**config.mk**
```make
export PLATFORM = ihp-sg13g2
export DESIGN_NAME = video_capture_cntrlr_flat
export DESIGN_NICKNAME = d
export VERILOG_FILES = /design/src/rtl/video_capture_cntrlr_if.sv /design/src/rtl/video_capture_cntrlr.sv /design/src/flat_wrapper.sv
export SDC_FILE = /design/constraint.sdc
export NUM_CORES = 1
export LEC_CHECK = 0
export ABC_AREA = 1
export ABC_CLOCK_PERIOD_IN_PS = 2900
export BUFFER_PORTS_ARGS = -buffer_cell sg13g2_buf_2
export CORE_UTILIZATION = 50
export CTS_CLUSTER_DIAMETER = 150
export DETAILED_ROUTE_END_ITERATION = 6
export GPL_ROUTABILITY_DRIVEN = 1
export PLACE_DENSITY = 0.73
export SLEW_MARGIN = 30
export SYNTH_ARGS = -nofsm -noshare
export SYNTH_HDL_FRONTEND = slang
export SYNTH_SLANG_ARGS = --single-unit
```
**constraint.sdc**
```tcl
create_clock -name clk -period 2.9 [get_ports clk]
set_clock_uncertainty 0.2 [all_clocks]
set_input_delay 0.58 -clock clk [delete_from_list [all_inputs] [get_ports clk]]
set_output_delay 0.58 -clock clk [all_outputs]
set_load 0.005 [all_outputs]
```
**src/rtl/video_capture_cntrlr_if.sv**
```systemverilog
// Local-bus register port and system-memory write port of the video capture controller.
// slave is the controller's view; master is the host/memory side.
interface video_capture_cntrlr_if #(
   parameter int LB_DATA_W      = 32,
   parameter int LB_ADDR_W      = 8,
   parameter int SYS_MEM_DATA_W = 32,
   parameter int SYS_MEM_ADDR_W = 27
);
   logic                      lb_wr_en;
   logic                      lb_rd_en;
   logic [LB_ADDR_W-1:0]      lb_addr;
   logic [LB_DATA_W-1:0]      lb_wr_data;
   logic                      lb_wr_valid;
   logic                      lb_rd_valid;
   logic [LB_DATA_W-1:0]      lb_rd_data;
   logic                      sys_mem_wait;
   logic                      sys_mem_wren;
   logic                      sys_mem_rden;
   logic [SYS_MEM_ADDR_W-1:0] sys_mem_addr;
   logic [SYS_MEM_DATA_W-1:0] sys_mem_wdata;
   logic                      sys_mem_rd_valid;
   logic [SYS_MEM_DATA_W-1:0] sys_mem_rdata;

   modport slave (
      input  lb_wr_en, lb_rd_en, lb_addr, lb_wr_data,
      input  sys_mem_wait, sys_mem_rd_valid, sys_mem_rdata,
      output lb_wr_valid, lb_rd_valid, lb_rd_data,
      output sys_mem_wren, sys_mem_rden, sys_mem_addr, sys_mem_wdata
   );

   modport master (
      output lb_wr_en, lb_rd_en, lb_addr, lb_wr_data,
      output sys_mem_wait, sys_mem_rd_valid, sys_mem_rdata,
      input  lb_wr_valid, lb_rd_valid, lb_rd_data,
      input  sys_mem_wren, sys_mem_rden, sys_mem_addr, sys_mem_wdata
   );
endinterface

```
**src/rtl/video_capture_cntrlr.sv**
```systemverilog
// Parallel RGB video receiver: captures DE pixels into a small FIFO and writes them,
// one frame at a time, as 32-bit words into system memory; local-bus CSRs for control/status.
module video_capture_cntrlr #(
   parameter int                   LB_DATA_W              = 32,
   parameter int                   LB_ADDR_W              = 8,
   parameter int                   SYS_MEM_DATA_W         = 32,
   parameter int                   SYS_MEM_ADDR_W         = 27,
   parameter int                   SYS_MEM_START_ADDR     = 0,
   parameter int                   SYS_MEM_STOP_ADDR      = 921599,
   parameter int                   FIFO_DEPTH             = 16,
   parameter bit                   SYNC_ACTIVE_HIGH_N_LOW = 1'b0,
   parameter logic [LB_DATA_W-1:0] DEFAULT_REG_VAL        = 32'hdeadbabe
) (
   input  logic                        clk,
   input  logic                        rst_n,
   video_capture_cntrlr_if.slave       bus,
   input  logic [23:0]                 vid_d,
   input  logic                        vid_de,
   input  logic                        vid_hs,
   input  logic                        vid_vs
);
   localparam int AW = $clog2(FIFO_DEPTH);
   localparam logic [SYS_MEM_ADDR_W:0] START_L = (SYS_MEM_ADDR_W+1)'(SYS_MEM_START_ADDR);
   localparam logic [SYS_MEM_ADDR_W:0] STOP_L  = (SYS_MEM_ADDR_W+1)'(SYS_MEM_STOP_ADDR);

   typedef enum logic [1:0] {ST_IDLE = 2'd0, ST_WAIT_VS = 2'd1, ST_CAPTURE = 2'd2, ST_DRAIN = 2'd3} state_t;

   state_t state_q, state_d;
   logic [23:0] vid_d_q;
   logic vid_de_q, de_prev_q, vid_vs_q, vs_prev_q, vid_hs_q;
   logic sof_q, sof_d, cap_en_q, cap_en_d, single_q, single_d;
   logic ovrflw_q, ovrflw_d, frame_done_q, frame_done_d, oversize_q, oversize_d;
   logic [15:0] line_len_q, line_len_d, last_len_q, last_len_d, line_cnt_q, line_cnt_d;
   logic [15:0] hres_q, hres_d, vres_q, vres_d;
   logic [31:0] frame_cnt_q, frame_cnt_d;
   logic [AW:0] wr_ptr_q, wr_ptr_d, rd_ptr_q, rd_ptr_d;
   logic wren_q, wren_d;
   logic [SYS_MEM_ADDR_W-1:0] addr_q, addr_d;
   logic [SYS_MEM_DATA_W-1:0] wdata_q, wdata_d;
   logic wr_valid_q, rd_valid_q;
   logic [LB_DATA_W-1:0] rd_data_q, rd_data_d;
   logic [24:0] fifo_mem_q [FIFO_DEPTH];

   logic vs_edge_s, de_fall_s, push_req_s, push_ok_s, pop_s, ovf_set_s, frame_evt_s;
   logic fifo_empty_s, fifo_full_s, oversize_set_s, busy_s, cfg_wr_s, sts_wr_s;
   logic [2:0] clr_s;
   logic [24:0] rd_word_s;
   logic [SYS_MEM_ADDR_W:0] next_addr_s;
   logic unused_s;

   // Active VS level per polarity; an edge is inactive -> active on the registered input.
   assign vs_edge_s    = SYNC_ACTIVE_HIGH_N_LOW ? (vid_vs_q & ~vs_prev_q) : (~vid_vs_q & vs_prev_q);
   assign de_fall_s    = de_prev_q & ~vid_de_q;
   assign fifo_empty_s = (wr_ptr_q == rd_ptr_q);
   assign fifo_full_s  = (wr_ptr_q[AW] != rd_ptr_q[AW]) && (wr_ptr_q[AW-1:0] == rd_ptr_q[AW-1:0]);
   assign pop_s        = !fifo_empty_s && (!wren_q || !bus.sys_mem_wait);
   assign push_ok_s    = push_req_s && (!fifo_full_s || pop_s);
   assign ovf_set_s    = push_req_s && fifo_full_s && !pop_s;
   assign rd_word_s    = fifo_mem_q[rd_ptr_q[AW-1:0]];
   assign busy_s       = (state_q != ST_IDLE);
   assign unused_s     = ^{bus.sys_mem_rd_valid, bus.sys_mem_rdata, bus.lb_wr_data[LB_DATA_W-1:3], vid_hs_q};

   // Capture FSM: frame sequencing, SOF arming and push requests.
   always_comb begin
      state_d     = state_q;
      sof_d       = sof_q;
      push_req_s  = 1'b0;
      frame_evt_s = 1'b0;
      case (state_q)
         ST_IDLE: begin
            if (cap_en_q) state_d = ST_WAIT_VS;
            else          state_d = ST_IDLE;
         end
         ST_WAIT_VS: begin
            if (!cap_en_q) begin
               state_d = ST_IDLE;
            end else if (vs_edge_s) begin
               state_d = ST_CAPTURE;
               sof_d   = 1'b1;
            end else begin
               state_d = ST_WAIT_VS;
            end
         end
         ST_CAPTURE: begin
            if (vs_edge_s) begin
               frame_evt_s = 1'b1;
               if (single_q || !cap_en_q) begin
                  state_d = ST_DRAIN;
               end else begin
                  state_d = ST_CAPTURE;
                  sof_d   = 1'b1;
               end
            end else if (!cap_en_q) begin
               state_d = ST_DRAIN;
            end else begin
               push_req_s = vid_de_q;
               if (vid_de_q && (!fifo_full_s || pop_s)) sof_d = 1'b0;
               else                                     sof_d = sof_q;
            end
         end
         ST_DRAIN: begin
            if (fifo_empty_s && !wren_q) state_d = ST_IDLE;
            else                         state_d = ST_DRAIN;
         end
         default: state_d = ST_IDLE;
      endcase
   end

   // FIFO pointers and memory writer; outputs hold while the memory stalls.
   always_comb begin
      wr_ptr_d       = wr_ptr_q + (push_ok_s ? (AW+1)'(1) : (AW+1)'(0));
      rd_ptr_d       = rd_ptr_q + (pop_s ? (AW+1)'(1) : (AW+1)'(0));
      wren_d         = wren_q;
      addr_d         = addr_q;
      wdata_d        = wdata_q;
      oversize_set_s = 1'b0;
      next_addr_s    = rd_word_s[24] ? START_L : ({1'b0, addr_q} + (SYS_MEM_ADDR_W+1)'(1));
      if (pop_s) begin
         if (next_addr_s > STOP_L) begin
            wren_d         = 1'b0;
            oversize_set_s = 1'b1;
         end else begin
            wren_d  = 1'b1;
            addr_d  = next_addr_s[SYS_MEM_ADDR_W-1:0];
            wdata_d = SYS_MEM_DATA_W'({8'h00, rd_word_s[23:0]});
         end
      end else if (!bus.sys_mem_wait) begin
         wren_d = 1'b0;
      end else begin
         wren_d = wren_q;
      end
   end

   // Resolution/frame measurement and CSR next state; sticky sets beat write-1-to-clear.
   always_comb begin
      last_len_d  = last_len_q;
      hres_d      = hres_q;
      vres_d      = vres_q;
      frame_cnt_d = frame_cnt_q;
      if (de_fall_s) begin
         last_len_d = line_len_q;
         line_len_d = 16'd0;
      end else if (vid_de_q && (line_len_q != 16'hFFFF)) begin
         line_len_d = line_len_q + 16'd1;
      end else begin
         line_len_d = line_len_q;
      end
      if (vs_edge_s)                                     line_cnt_d = 16'd0;
      else if (de_fall_s && (line_cnt_q != 16'hFFFF))    line_cnt_d = line_cnt_q + 16'd1;
      else                                               line_cnt_d = line_cnt_q;
      if (frame_evt_s) begin
         frame_cnt_d = frame_cnt_q + 32'd1;
         hres_d      = last_len_q;
         vres_d      = line_cnt_q;
      end else begin
         frame_cnt_d = frame_cnt_q;
      end
      cfg_wr_s = bus.lb_wr_en && (bus.lb_addr == LB_ADDR_W'(0));
      sts_wr_s = bus.lb_wr_en && (bus.lb_addr == LB_ADDR_W'(1));
      clr_s    = sts_wr_s ? bus.lb_wr_data[2:0] : 3'b000;
      if (cfg_wr_s) begin
         cap_en_d = bus.lb_wr_data[0];
         single_d = bus.lb_wr_data[1];
      end else begin
         cap_en_d = cap_en_q;
         single_d = single_q;
      end
      ovrflw_d     = (ovrflw_q & ~clr_s[0]) | ovf_set_s;
      frame_done_d = (frame_done_q & ~clr_s[1]) | frame_evt_s;
      oversize_d   = (oversize_q & ~clr_s[2]) | oversize_set_s;
      rd_data_d    = LB_DATA_W'(0);
      if (bus.lb_rd_en) begin
         case (bus.lb_addr)
            LB_ADDR_W'(0): rd_data_d = LB_DATA_W'({single_q, cap_en_q});
            LB_ADDR_W'(1): rd_data_d = LB_DATA_W'({busy_s, oversize_q, frame_done_q, ovrflw_q});
            LB_ADDR_W'(2): rd_data_d = LB_DATA_W'(hres_q);
            LB_ADDR_W'(3): rd_data_d = LB_DATA_W'(vres_q);
            LB_ADDR_W'(4): rd_data_d = LB_DATA_W'(frame_cnt_q);
            default:       rd_data_d = DEFAULT_REG_VAL;
         endcase
      end else begin
         rd_data_d = LB_DATA_W'(0);
      end
   end

   // Pixel FIFO storage; emptiness is tracked by the reset pointers.
   always_ff @(posedge clk) begin
      if (push_ok_s) fifo_mem_q[wr_ptr_q[AW-1:0]] <= {sof_q, vid_d_q};
   end

   // State registers, including the single input-register stage for the video bus.
   always_ff @(posedge clk or negedge rst_n) begin
      if (!rst_n) begin
         state_q <= ST_IDLE;        vid_d_q <= 24'd0;
         vid_de_q <= 1'b0;          de_prev_q <= 1'b0;
         vid_vs_q <= 1'b0;          vs_prev_q <= 1'b0;          vid_hs_q <= 1'b0;
         sof_q <= 1'b0;             cap_en_q <= 1'b0;           single_q <= 1'b0;
         ovrflw_q <= 1'b0;          frame_done_q <= 1'b0;       oversize_q <= 1'b0;
         line_len_q <= 16'd0;       last_len_q <= 16'd0;        line_cnt_q <= 16'd0;
         hres_q <= 16'd0;           vres_q <= 16'd0;            frame_cnt_q <= 32'd0;
         wr_ptr_q <= (AW+1)'(0);    rd_ptr_q <= (AW+1)'(0);
         wren_q <= 1'b0;            addr_q <= SYS_MEM_ADDR_W'(0); wdata_q <= SYS_MEM_DATA_W'(0);
         wr_valid_q <= 1'b0;        rd_valid_q <= 1'b0;         rd_data_q <= LB_DATA_W'(0);
      end else begin
         state_q <= state_d;        vid_d_q <= vid_d;
         vid_de_q <= vid_de;        de_prev_q <= vid_de_q;
         vid_vs_q <= vid_vs;        vs_prev_q <= vid_vs_q;      vid_hs_q <= vid_hs;
         sof_q <= sof_d;            cap_en_q <= cap_en_d;       single_q <= single_d;
         ovrflw_q <= ovrflw_d;      frame_done_q <= frame_done_d; oversize_q <= oversize_d;
         line_len_q <= line_len_d;  last_len_q <= last_len_d;   line_cnt_q <= line_cnt_d;
         hres_q <= hres_d;          vres_q <= vres_d;           frame_cnt_q <= frame_cnt_d;
         wr_ptr_q <= wr_ptr_d;      rd_ptr_q <= rd_ptr_d;
         wren_q <= wren_d;          addr_q <= addr_d;           wdata_q <= wdata_d;
         wr_valid_q <= bus.lb_wr_en; rd_valid_q <= bus.lb_rd_en; rd_data_q <= rd_data_d;
      end
   end

   assign bus.lb_wr_valid   = wr_valid_q;
   assign bus.lb_rd_valid   = rd_valid_q;
   assign bus.lb_rd_data    = rd_data_q;
   assign bus.sys_mem_wren  = wren_q;
   assign bus.sys_mem_rden  = 1'b0;
   assign bus.sys_mem_addr  = addr_q;
   assign bus.sys_mem_wdata = wdata_q;
endmodule

```
**src/flat_wrapper.sv**
```systemverilog
// flat-port wrapper written by rule: the top's interface ports become plain ports
module video_capture_cntrlr_flat 
#(
   parameter int                   LB_DATA_W              = 32,
   parameter int                   LB_ADDR_W              = 8,
   parameter int                   SYS_MEM_DATA_W         = 32,
   parameter int                   SYS_MEM_ADDR_W         = 27,
   parameter int                   SYS_MEM_START_ADDR     = 0,
   parameter int                   SYS_MEM_STOP_ADDR      = 921599,
   parameter int                   FIFO_DEPTH             = 16,
   parameter bit                   SYNC_ACTIVE_HIGH_N_LOW = 1'b0,
   parameter logic [LB_DATA_W-1:0] DEFAULT_REG_VAL        = 32'hdeadbabe
)
  (clk, rst_n, vid_d, vid_de, vid_hs, vid_vs, bus_lb_wr_en, bus_lb_rd_en, bus_lb_addr, bus_lb_wr_data, bus_sys_mem_wait, bus_sys_mem_rd_valid, bus_sys_mem_rdata, bus_lb_wr_valid, bus_lb_rd_valid, bus_lb_rd_data, bus_sys_mem_wren, bus_sys_mem_rden, bus_sys_mem_addr, bus_sys_mem_wdata);
  video_capture_cntrlr_if #(.LB_DATA_W(LB_DATA_W), .LB_ADDR_W(LB_ADDR_W), .SYS_MEM_DATA_W(SYS_MEM_DATA_W), .SYS_MEM_ADDR_W(SYS_MEM_ADDR_W)) bus_i ();
  input  logic clk;
  input  logic rst_n;
  input  logic [23:0] vid_d;
  input  logic vid_de;
  input  logic vid_hs;
  input  logic vid_vs;
  input wire logic [$bits(bus_i.lb_wr_en)-1:0] bus_lb_wr_en;
  input wire logic [$bits(bus_i.lb_rd_en)-1:0] bus_lb_rd_en;
  input wire logic [$bits(bus_i.lb_addr)-1:0] bus_lb_addr;
  input wire logic [$bits(bus_i.lb_wr_data)-1:0] bus_lb_wr_data;
  input wire logic [$bits(bus_i.sys_mem_wait)-1:0] bus_sys_mem_wait;
  input wire logic [$bits(bus_i.sys_mem_rd_valid)-1:0] bus_sys_mem_rd_valid;
  input wire logic [$bits(bus_i.sys_mem_rdata)-1:0] bus_sys_mem_rdata;
  output wire logic [$bits(bus_i.lb_wr_valid)-1:0] bus_lb_wr_valid;
  output wire logic [$bits(bus_i.lb_rd_valid)-1:0] bus_lb_rd_valid;
  output wire logic [$bits(bus_i.lb_rd_data)-1:0] bus_lb_rd_data;
  output wire logic [$bits(bus_i.sys_mem_wren)-1:0] bus_sys_mem_wren;
  output wire logic [$bits(bus_i.sys_mem_rden)-1:0] bus_sys_mem_rden;
  output wire logic [$bits(bus_i.sys_mem_addr)-1:0] bus_sys_mem_addr;
  output wire logic [$bits(bus_i.sys_mem_wdata)-1:0] bus_sys_mem_wdata;
  assign bus_i.lb_wr_en = bus_lb_wr_en;
  assign bus_i.lb_rd_en = bus_lb_rd_en;
  assign bus_i.lb_addr = bus_lb_addr;
  assign bus_i.lb_wr_data = bus_lb_wr_data;
  assign bus_i.sys_mem_wait = bus_sys_mem_wait;
  assign bus_i.sys_mem_rd_valid = bus_sys_mem_rd_valid;
  assign bus_i.sys_mem_rdata = bus_sys_mem_rdata;
  assign bus_lb_wr_valid = bus_i.lb_wr_valid;
  assign bus_lb_rd_valid = bus_i.lb_rd_valid;
  assign bus_lb_rd_data = bus_i.lb_rd_data;
  assign bus_sys_mem_wren = bus_i.sys_mem_wren;
  assign bus_sys_mem_rden = bus_i.sys_mem_rden;
  assign bus_sys_mem_addr = bus_i.sys_mem_addr;
  assign bus_sys_mem_wdata = bus_i.sys_mem_wdata;
  video_capture_cntrlr #(.LB_DATA_W(LB_DATA_W), .LB_ADDR_W(LB_ADDR_W), .SYS_MEM_DATA_W(SYS_MEM_DATA_W), .SYS_MEM_ADDR_W(SYS_MEM_ADDR_W), .SYS_MEM_START_ADDR(SYS_MEM_START_ADDR), .SYS_MEM_STOP_ADDR(SYS_MEM_STOP_ADDR), .FIFO_DEPTH(FIFO_DEPTH), .SYNC_ACTIVE_HIGH_N_LOW(SYNC_ACTIVE_HIGH_N_LOW), .DEFAULT_REG_VAL(DEFAULT_REG_VAL)) u_core (.clk(clk), .rst_n(rst_n), .bus(bus_i), .vid_d(vid_d), .vid_de(vid_de), .vid_hs(vid_hs), .vid_vs(vid_vs));
endmodule
```
==> metrics.md, run 1 <==
| Metric | Value |
|---|---|
| Run status | `finished, violations left` |
| Violations in the final reports | `fanout limit` |
| Register-to-Register Path Depth | `19` |
| Power density over cell area | `392 mW/mm2` |
| Y dimension of the die | `approximately 360 um` |
| Slowest cell on the critical path | `buf_1` |
| Critical path fanouts, max | `8` |
| Family with the most delay on the worst path | `simple AND/OR/NAND/NOR gates` |
| Sequential fraction of the synthesis area | `0.588` |
| Launch point of the worst path | `u_core.bus.sys_mem_addr[0]` |
| Initial antenna violation count | `0` |
| Critical R2R Capture | `u_core.bus.sys_mem_addr[3]` |
| Per-cell routed wire length | `25.3 um` |
| Maximum number of pins on one net before global-route repair | `17` |
| Wire length of the first global-routing pass | `157000 um` |
| Detailed router's first-iteration violation count | `about 1400` |
| Worst Setup End Kind | `flip-flop` |
| Slew margin rel. | `0.818` |
| Clock transition time at the flip-flop clock pins of the worst setup and hold paths | `about 0.030 ns` |
| Overall power consumption | `24.9 mW` |
| Register bit total from synthesis | `around 640` |
| Share of final-layout standard cells stronger than drive strength 1 | `0.0934` |
| Cell repeated most along the worst path | `nand2_2` |
| Critical Path Stages | `19` |
| Count of max-cap constraint violations | `0` |
| Standard cell area after detailed placement | `0.0583 mm2` |
| Number of well-tap cells placed | `0` |
| Crit share post-route | `0.913` |
| Via density per instance | `5.85` |
| CP Buf/Inv Count | `3` |
| Number of pins exceeding their max-slew limit in the final report | `0` |
| I/O pin cnt | `200` |
| Worst setup slack for register-to-register paths | `0.25 ns` |
| Leakage power total | `3050 nW` |
| Clock root cell | `buf_16` |
| Estimated wirelength of the detail-placed design | `76000 um` |
| Number of max-fanout violations in the final report | `1` |
| Class of the tightest hold or removal check | `reg -> reg` |
| Seq. cell area | `between 0.03 and 0.04 mm2` |
| Max Clk Rate | `378 MHz` |
| Dominant cell type by area after synthesis | `dfrbpq_1` |
| Area growth from synthesis to layout | `18.5%` |
| Synthesized instance count | `about 3200` |
| Fill cell total of the finished layout | `5453` |
| Number of nets with antenna violations after routing | `0` |
| Portion of synthesized cell area occupied by the leading cell type | `0.588` |
| Routability-driven placement congestion ratio | `around 0.47` |
| Setup repair after global routing missed its margin | `no` |
| Timing endpoint of the critical path | `u_core.bus.sys_mem_addr[3]` |
| Cell area after layout | `0.0635 mm2` |
| Total gr overflow | `0` |
| Critical path's largest stage delay | `0.26 ns` |
| Number of placement rows | `86` |
| Buffers on Ports | `127` |
| Post-layout minimum cycle time | `around 2.6 ns` |
| Netlist area before placement | `0.0536 mm2` |
| Final layout net count | `4074` |
| Final setup violation count | `0` |
| GRT Overall Usage | `0.0993` |
| Dominant synthesized flop cell | `dfrbpq_1` |
| Crit path launch type | `flip-flop` |
| Starting utilization of the core area | `0.505` |
| Clock H-tree levels | `4` |
| Critical Path AT | `2.68 ns` |
| Vias in the first global route | `23300` |
| Leading post-synthesis cells by cell area | `dfrbpq_1 59%, o21ai_1 9.9%, nand2_1 7.7%, a21oi_1 4.4%, buf_1 3.5%` |
| Total length of routed wires | `between 100000 and 150000 um` |
| Worst Tran Pin Value | `0.456 ns` |
| Router iterations before antenna repair | `5` |
| Clock latency on the worst-skew pair | `0.35 ns` |
| Worst Path Required | `roughly 2.9 ns` |
| Total clock buffers created by CTS | `98` |
| CTS tree | `built` |
| Setup slack of the critical path after layout | `0.253 ns` |
| # diodes | `0` |
| Clk sink count | `644` |
| DRC violation count after routing | `0` |
| Maximum ir drop on the vdd rail | `24500 uV` |
| Worst hold slack after final layout | `0.0384 ns` |
| TNS Setup | `0 ns` |
| Core Area | `around 0.11 mm2` |
| Crit path cell chain | `nand2_2 > nor3_2 > nand4_1 > buf_2 > nor3_2 > nand4_1 > buf_1 > nor2_2 > nand2_2 > nor2_2 > nor2_1 > nor3_2 > nand3_1 > nand2_2 > nand2_2 > nand2_2 > buf_1 > nand2_2 > nand2_1` |
| Final Hold Fails | `0` |
| Worst slack at placement | `0.155 ns` |
| DIE AREA | `0.131 mm2` |
| Netlist cell types | `34` |
| Vias after detailed routing | `23300` |
| Start-to-end type of the worst setup path | `reg -> reg` |
| Mapped Avg Cell Area | `16.6 um2` |
| Floorplan die width | `approximately 360 um` |
| Launching point of the worst reg2reg path | `u_core.bus.sys_mem_addr[0]` |
| Multi-input logic area | `0.0185 mm2` |
| Maximum buffer depth of the clock tree | `3` |
| Warnings from Yosys | `1` |
worst register-to-register path: stages, from the launching register on:
cell and delay [ns]:
dfrbpq_1 0.23, nand2_2 0.10, nor3_2 0.16, nand4_1 0.15
buf_2 0.12, nor3_2 0.10, nand4_1 0.17, buf_1 0.13
nor2_2 0.09, nand2_2 0.07, nor2_2 0.08, nor2_1 0.08
nor3_2 0.12, nand3_1 0.11, nand2_2 0.05, nand2_2 0.09
nand2_2 0.11, buf_1 0.26, nand2_2 0.08, nand2_1 0.04
power breakdown:
part           internal [mW]  switching, mW
Combinational           1.20           2.82
Sequential              12.4          0.160
Clock                   5.65           2.68
worst min path at each step:
stage	startpoint	to	slack [ns]	cells past startpoint
after global routing	vid_vs	u_core.vid_vs_q	0.03	1
final	u_core.vid_vs_q	u_core.vs_prev_q	0.04	0
after floorplan	u_core.vid_vs_q	u_core.vs_prev_q	0.002	0
after CTS	u_core.vid_vs_q	u_core.vs_prev_q	0.05	0
after global placement	u_core.vid_vs_q	u_core.vs_prev_q	0.05	0
after detailed placement	u_core.vid_vs_q	u_core.vs_prev_q	0.04	0
area by class of cell:
class                           count  share of cell area
Sequential cell                   644               0.497
Multi-Input combinational cell   2080               0.292
Clock buffer                      113              0.0807
Timing Repair Buffer              516              0.0646
Tie cell                          409              0.0467
Inverter                          220              0.0191
Clock inverter                      1            0.000171
registers in the layout, summed over array words and instances, names as in the netlist, 2 cells and up:
register / count
u_core.line_cnt_q: 16
u_core.last_len_q: 16
u_core.frame_cnt_q: 32
u_core.hres_q: 16
u_core.bus.sys_mem_wdata: 24
u_core.line_len_q: 16
u_core.fifo_mem_q: 400
u_core.vres_q: 16
u_core.state_q: 2
u_core.rd_ptr_q: 5
u_core.vid_d_q: 24
u_core.wr_ptr_q: 5
u_core.bus.sys_mem_addr: 27
u_core.bus.lb_rd_data: 32
per-layer routing:
metal | up-vias | global-route usage | routed length (um) | part of all wire
Metal5 | - | 0 | 168 | 0.0017
Metal4 | 6 | 0.00289 | 3680 | 0.037
Metal3 | 559 | 0.154 | 42900 | 0.43
Metal2 | 10500 | 0.249 | 53900 | 0.54
Metal1 | 12300 | - | - | -
synth_stat cells, types with 12 or more instances:
cell type / instances
o21ai_1: 584
mux2_1: 30
dfrbpq_1: 644
nand2b_1: 40
a221oi_1: 25
a21oi_1: 262
nor2_2: 12
xnor2_1: 31
xor2_1: 16
nand2_2: 67
nor2_1: 133
buf_1: 257
nor3_1: 57
nand4_1: 18
nor2b_1: 45
nand2_1: 572
inv_1: 215
nand3_1: 148
a22oi_1: 16
what timing repair did:
item                       in CTS  in global routing
setup buffers                   0                  3
gates resized for setup         0                  2
hold buffers                    0                  0
setup endpoints to repair       0                 47
stage by stage:
step,instances,util
5_1_grt,3983,0.598
3_3_place_gp,3866,0.549
6_report,3983,0.598
3_5_place_dp,3866,0.549
4_1_cts,3980,0.597
2_1_floorplan,3633,-
cells by family (layout without fill, tap and decap cells):
family,Yosys count,in the layout,share of synthesized area
AO/OA/AOI/OAI,887,887,0.153
XOR/XNOR,47,47,0.0127
buffers and inverters,500,850,0.0654
flip-flops,644,644,0.588
multiplexers,30,30,0.0102
other,2,409,0.000271
AND/OR/NAND/NOR,1116,1116,0.170
layout by cell type, fill, tap and decap left out, types with 3 or more instances in the layout:
cell      netlist  final
nor2_2         12     12
buf_2          10    149
dfrbpq_1      644    644
inv_1         215    215
o21ai_1       584    584
nand2b_1       40     40
a21oi_1       262    262
nor3_1         57     57
nor3_2          4      4
xnor2_1        31     31
nand3_1       148    148
nand2_2        67     67
tielo           1      9
nor4_1          3      3
buf_16          3    113
tiehi           1    400
inv_4           2      3
a221oi_1       25     25
xor2_1         16     16
nor2b_1        45     45
nand4_1        18     18
and2_1          5      5
inv_2           3      3
buf_1         257    356
mux2_1         30     30
buf_4           4     10
a22oi_1        16     16
nor2_1        133    133
nor2b_2         9      9
nand2_1       572    572
(Power assumes the default switching activity.)
==> run 2, diff against run 1 <==
--- a/config.mk
+++ b/config.mk
@@ -6,7 +6,7 @@
 export NUM_CORES = 1
 export LEC_CHECK = 0
 export ABC_AREA = 1
-export ABC_CLOCK_PERIOD_IN_PS = 2900
+export ABC_CLOCK_PERIOD_IN_PS = 2550
 export BUFFER_PORTS_ARGS = -buffer_cell sg13g2_buf_2
 export CORE_UTILIZATION = 50
 export CTS_CLUSTER_DIAMETER = 150
==> constraint.sdc (replaced) <==
create_clock -name clk -period 2.55 [get_ports clk]
set_clock_uncertainty 0.2 [all_clocks]
set_input_delay 0.51 -clock clk [delete_from_list [all_inputs] [get_ports clk]]
set_output_delay 0.51 -clock clk [all_outputs]
set_load 0.005 [all_outputs]
==> metrics.md, run 2 (synthesized netlist as in run 1, its figures left out) <==
| Metric | Value |
|---|---|
| Worst Setup End Kind | `flip-flop` |
| Detailed router's first-iteration violation count | `about 1200` |
| Slew margin rel. | `0.826` |
| Number of nets with antenna violations after routing | `0` |
| Clock H-tree levels | `4` |
| Wire length of the first global-routing pass | `about 160000 um` |
| TNS Setup | `0 ns` |
| Estimated wirelength of the detail-placed design | `77000 um` |
| Y dimension of the die | `362 um` |
| Total length of routed wires | `around 100000 um` |
| Router iterations before antenna repair | `5` |
| Hold path startpoint | `u_core.vid_vs_q` |
| Count of max-cap constraint violations | `0` |
| Maximum ir drop on the vdd rail | `32600 uV` |
| Buffers on Ports | `127` |
| Clk sink count | `644` |
| Max Clk Rate | `418 MHz` |
| Critical path fanouts, max | `7` |
| Violations in the final reports | `fanout limit` |
| Floorplan die width | `362 um` |
| Launch point of the worst path | `u_core.bus.sys_mem_addr[2]` |
| Leakage power total | `between 3000 and 4000 nW` |
| Clock latency on the worst-skew pair | `0.34 ns` |
| Share of final-layout standard cells stronger than drive strength 1 | `0.100` |
| Final layout net count | `4146` |
| Crit share post-route | `0.938` |
| Worst Path Required | `2.56 ns` |
| # diodes | `0` |
| Clock root cell | `buf_16` |
| Number of well-tap cells placed | `0` |
| Vias in the first global route | `23600` |
| Number of placement rows | `86` |
| Clock transition time at the flip-flop clock pins of the worst setup and hold paths | `0.02 ns` |
| Vias after detailed routing | `23600` |
| DRC violation count after routing | `0` |
| Flip-flop count of the largest register after layout | `400` |
| Via density per instance | `a little under 6` |
| DIE AREA | `between 0.1 and 0.15 mm2` |
| Maximum number of pins on one net before global-route repair | `17` |
| Total gr overflow | `0` |
| Final Hold Fails | `0` |
| Worst hold slack after final layout | `0.0445 ns` |
| Maximum buffer depth of the clock tree | `3` |
| Final setup violation count | `0` |
| Core Area | `0.106 mm2` |
| Commonest non-fill, non-tap cell in the layout | `dfrbpq_1` |
| Per-cell routed wire length | `25.1 um` |
| Worst Tran Pin Value | `0.435 ns` |
| Start-to-end type of the worst setup path | `reg -> reg` |
| Most frequent cells in the layout | `642 x dfrbpq_1, 584 x o21ai_1, 571 x nand2_1` |
| Run status | `finished, violations left` |
| Power density over cell area | `around 440 mW/mm2` |
| Crit path launch type | `flip-flop` |
| Routability-driven placement congestion ratio | `0.467` |
| Critical Path AT | `2.41 ns` |
| Total clock buffers created by CTS | `98` |
| Initial antenna violation count | `0` |
| GRT Overall Usage | `0.0995` |
| Area growth from synthesis to layout | `20.2%` |
| Starting utilization of the core area | `0.505` |
| Launching point of the worst reg2reg path | `u_core.bus.sys_mem_addr[2]` |
| Number of pins exceeding their max-slew limit in the final report | `0` |
| I/O pin cnt | `200` |
| Class of the tightest hold or removal check | `reg -> reg` |
| CTS tree | `built` |
| Post-layout minimum cycle time | `2.39 ns` |
| Number of max-fanout violations in the final report | `1` |
-- run 2: cell types whose count changed in the layout (fill, tap and decap cells not counted), sizes merged --
cell / previous run / this run
buf: 629 / 673
dlygate4sd3: 0 / 28
-- run 2: area by class of cell --
cell class	instances	area (um2)
timing repair buffer	588	5010
multi-input combinational	2080	18600
clock inverter	1	10.9
tie	409	2970
sequential	644	31600
clock buffer	113	5130
inverter	220	1220
fill	5374	41800
-- run 2: report_power, final --
part	switching (mW)	internal (mW)
clock network	3.05	6.43
logic	3.22	1.51
registers	0.197	14.1
total	6.46	22.0
-- run 2: worst paths after layout --
kind,slack (ns),to,depth (start not counted)
worst max-delay path,0.16,u_core.bus.sys_mem_addr[0],25
worst min-delay path,0.04,u_core.vs_prev_q,0
worst max register to register,0.16,u_core.bus.sys_mem_addr[0],25
worst min register to register,0.04,u_core.vs_prev_q,0
max in group asynchronous,1.22,u_core.rd_ptr_q[3],4
min in group asynchronous,0.39,u_core.line_len_q[15],2
-- run 2: what timing repair did --
action	in CTS	in global routing
endpoints found under the hold margin	9	19
setup endpoints to repair	44	148
pin swaps	1	5
hold buffers	9	19
resized for setup	4	27
setup buffers	1	27
-- run 2: metrics by stage --
step / area, um2 / util / cells / power [mW] / worst slack [ns]
2_1_floorplan: 56600 / - / 3633 / 17.1 / 0.353
3_3_place_gp: 58500 / 0.550 / 3885 / 18.9 / -0.0544
3_5_place_dp: 58500 / 0.550 / 3885 / 19.0 / -0.0784
4_1_cts: 63800 / 0.600 / 4009 / 28.5 / 0.00583
5_1_grt: 64400 / 0.606 / 4055 / 29.5 / -0.0690
6_report: 64400 / 0.606 / 4055 / 28.5 / 0.158
-- run 2: routing by layer --
layer,routed length [um],track usage
Metal2,53600,0.246
Metal3,44100,0.158
Metal4,3860,0.00270
Metal5,7,0
-- run 2: critical path, stage by stage, from the launching register on --
cell and delay (ns):
dfrbpq_2 0.21, inv_1 0.06, nor3_2 0.10, nand4_1 0.10, buf_2 0.11, buf_2 0.09, nor2_2 0.08, nand3_1 0.14
buf_1 0.11, nor2b_2 0.07, inv_1 0.04, nand2b_1 0.04, nand2_1 0.04, inv_1 0.05, nor2_1 0.04, nand2_1 0.04
nor2_1 0.04, nand2_1 0.05, nand3_1 0.10, nand2_2 0.05, nand2_2 0.11, nand2_2 0.10, buf_8 0.09, buf_4 0.12
nand2_2 0.05, nand2_1 0.04
==> run 3, diff against run 2 <==
--- a/config.mk
+++ b/config.mk
@@ -13,6 +13,7 @@
 export DETAILED_ROUTE_END_ITERATION = 6
 export GPL_ROUTABILITY_DRIVEN = 1
 export PLACE_DENSITY = 0.73
+export RECOVER_POWER = 25
 export SLEW_MARGIN = 30
 export SYNTH_ARGS = -nofsm -noshare
 export SYNTH_HDL_FRONTEND = slang
==> metrics.md, run 3 (synthesized netlist as in run 1, its figures left out) <==
| Metric | Value |
|---|---|
| Run status | `finished, violations left` |
| Violations in the final reports | `fanout limit` |
| Number of nets with antenna violations after routing | `0` |
| CP Buf/Inv Count | `8` |
| Slew margin rel. | `0.827` |
| Slowest cell on the critical path | `dfrbpq_2` |
| Flip-flop count of the largest register after layout | `400` |
| Critical path's largest stage delay | `0.21 ns` |
| Final Hold Fails | `0` |
| CTS tree | `built` |
| Worst Tran Pin Value | `about 0.43 ns` |
| Crit path launch type | `flip-flop` |
| Net Switching | `6.45 mW` |
| TNS Setup | `0 ns` |
| Number of pins exceeding their max-slew limit in the final report | `0` |
| Maximum ir drop on the vdd rail | `32500 uV` |
| Floorplan die width | `362 um` |
| Maximum number of pins on one net before global-route repair | `17` |
| Vias after detailed routing | `between 20000 and 25000` |
| Class of the tightest hold or removal check | `reg -> reg` |
| Detailed router's first-iteration violation count | `about 1200` |
| Start-to-end type of the worst setup path | `reg -> reg` |
| Clk sink count | `644` |
| DRC violation count after routing | `0` |
| Fill cell total of the finished layout | `around 5400` |
| Starting utilization of the core area | `0.505` |
| Total clock buffers created by CTS | `98` |
| Sequential share of power | `0.502` |
| Share of final-layout standard cells stronger than drive strength 1 | `0.0977` |
| Area growth from synthesis to layout | `20.2%` |
| Share of total power consumed by net switching | `0.227` |
| Total length of routed wires | `approximately 100000 um` |
| Max Clk Rate | `418 MHz` |
| Worst Setup End Kind | `flip-flop` |
| Post-layout minimum cycle time | `about 2.4 ns` |
| Final setup violation count | `0` |
| Clock network fraction of total power | `0.332` |
| Buffers on Ports | `127` |
| Final layout net count | `4146` |
| Initial antenna violation count | `0` |
| Cell count after placement | `3885` |
| Clock latency on the worst-skew pair | `0.34 ns` |
| Total gr overflow | `0` |
| Via density per instance | `5.82` |
| Leakage power total | `3010 nW` |
| Number of well-tap cells placed | `0` |
| Clock root cell | `buf_16` |
| Most frequent cells in the layout | `642 x dfrbpq_1, 584 x o21ai_1, 571 x nand2_1` |
| Count of max-cap constraint violations | `0` |
| Proportion of power drawn by combinational gates | `0.166` |
| Y dimension of the die | `between 300 and 400 um` |
| Clock transition time at the flip-flop clock pins of the worst setup and hold paths | `0.02 ns` |
| Routability-driven placement congestion ratio | `0.467` |
| Final instance count without filler cells | `4055` |
| Cell area after layout | `0.0644 mm2` |
| Router iterations before antenna repair | `5` |
| I/O pin cnt | `200` |
| Power density over cell area | `442 mW/mm2` |
| GRT Overall Usage | `0.0995` |
| Per-cell routed wire length | `25.0 um` |
| Wire length of the first global-routing pass | `approximately 160000 um` |
| Worst Path Required | `2.56 ns` |
| Crit share post-route | `0.938` |
| Number of placement rows | `86` |
| Standard cell area after detailed placement | `slightly below 0.06 mm2` |
| Vias in the first global route | `23600` |
| Critical path fanouts, max | `7` |
| Number of max-fanout violations in the final report | `1` |
| Clock H-tree levels | `4` |
| # diodes | `0` |
| Critical Path AT | `2.41 ns` |
| Overall power consumption | `approximately 28 mW` |
| DIE AREA | `0.131 mm2` |
| Maximum buffer depth of the clock tree | `3` |
| Internal cell power | `between 20 and 25 mW` |
| Estimated wirelength of the detail-placed design | `77000 um` |
| Worst hold slack after final layout | `between 0.04 and 0.05 ns` |
| Commonest non-fill, non-tap cell in the layout | `dfrbpq_1` |
| Core Area | `0.106 mm2` |
| Family with the most delay on the worst path | `simple AND/OR/NAND/NOR gates` |
## run 3: changes by cell type in the layout (fill, tap and decap cells not counted)
| cell | change |
|---|---|
| buf_2 | -10 |
| buf_1 | +10 |
## run 3: layout make-up
class | count | area (um2) | share of cell area
Clock buffer | 113 | 5130 | 0.0796
Clock inverter | 1 | 10.9 | 0.000169
Inverter | 220 | 1220 | 0.0189
Multi-Input combinational cell | 2080 | 18600 | 0.288
Sequential cell | 644 | 31600 | 0.490
Tie cell | 409 | 2970 | 0.0461
Timing Repair Buffer | 588 | 4990 | 0.0775
## run 3: final timing paths
path / startpoint / endpoint / slack [ns] / depth (start not counted)
hold / removal: u_core.vid_vs_q / u_core.vs_prev_q / 0.04 / 0
hold reg to reg: u_core.vid_vs_q / u_core.vs_prev_q / 0.04 / 0
max in group asynchronous: rst_n / u_core.frame_cnt_q[29] / 1.06 / 4
setup / recovery: u_core.bus.sys_mem_addr[2] / u_core.bus.sys_mem_addr[0] / 0.16 / 25
setup reg to reg: u_core.bus.sys_mem_addr[2] / u_core.bus.sys_mem_addr[0] / 0.16 / 25
min in group asynchronous: rst_n / u_core.vid_de_q / 0.53 / 2
## run 3: timing repair
item / CTS / global route
setup buffers: 1 / 27
cloned: 0 / 0
hold buffers: 9 / 19
endpoints found under the setup margin: 44 / 148
pin swaps: 1 / 5
resized for setup: 4 / 27
endpoints found under the hold margin: 9 / 19
## run 3: layer usage
metal	track usage	up-vias	wire, um
Metal1	-	12400	-
Metal2	0.246	10600	53400
Metal3	0.158	561	44000
Metal4	0.00270	8	4060
Metal5	0	-	80
## run 3: per-stage QoR
| stage | setup WS, ns | util |
|---|---|---|
| floorplan | 0.353 | - |
| CTS | 0.00583 | 0.600 |
| finish | 0.159 | 0.606 |
| global placement | -0.0544 | 0.550 |
| global route | -0.0690 | 0.606 |
| detailed placement | -0.0784 | 0.550 |
## run 3: power by group through the flow
| stage | Sequential [mW] | Combinational (mW) | Clock (mW) |
|---|---|---|---|
| 2_1_floorplan | 14.3 | 2.82 | 0 |
| 3_3_place_gp | 14.4 | 4.55 | 0 |
| 3_5_place_dp | 14.4 | 4.61 | 0 |
| 4_1_cts | 14.3 | 4.65 | 9.55 |
| 5_1_grt | 14.3 | 5.30 | 9.91 |
| 6_report | 14.3 | 4.73 | 9.47 |
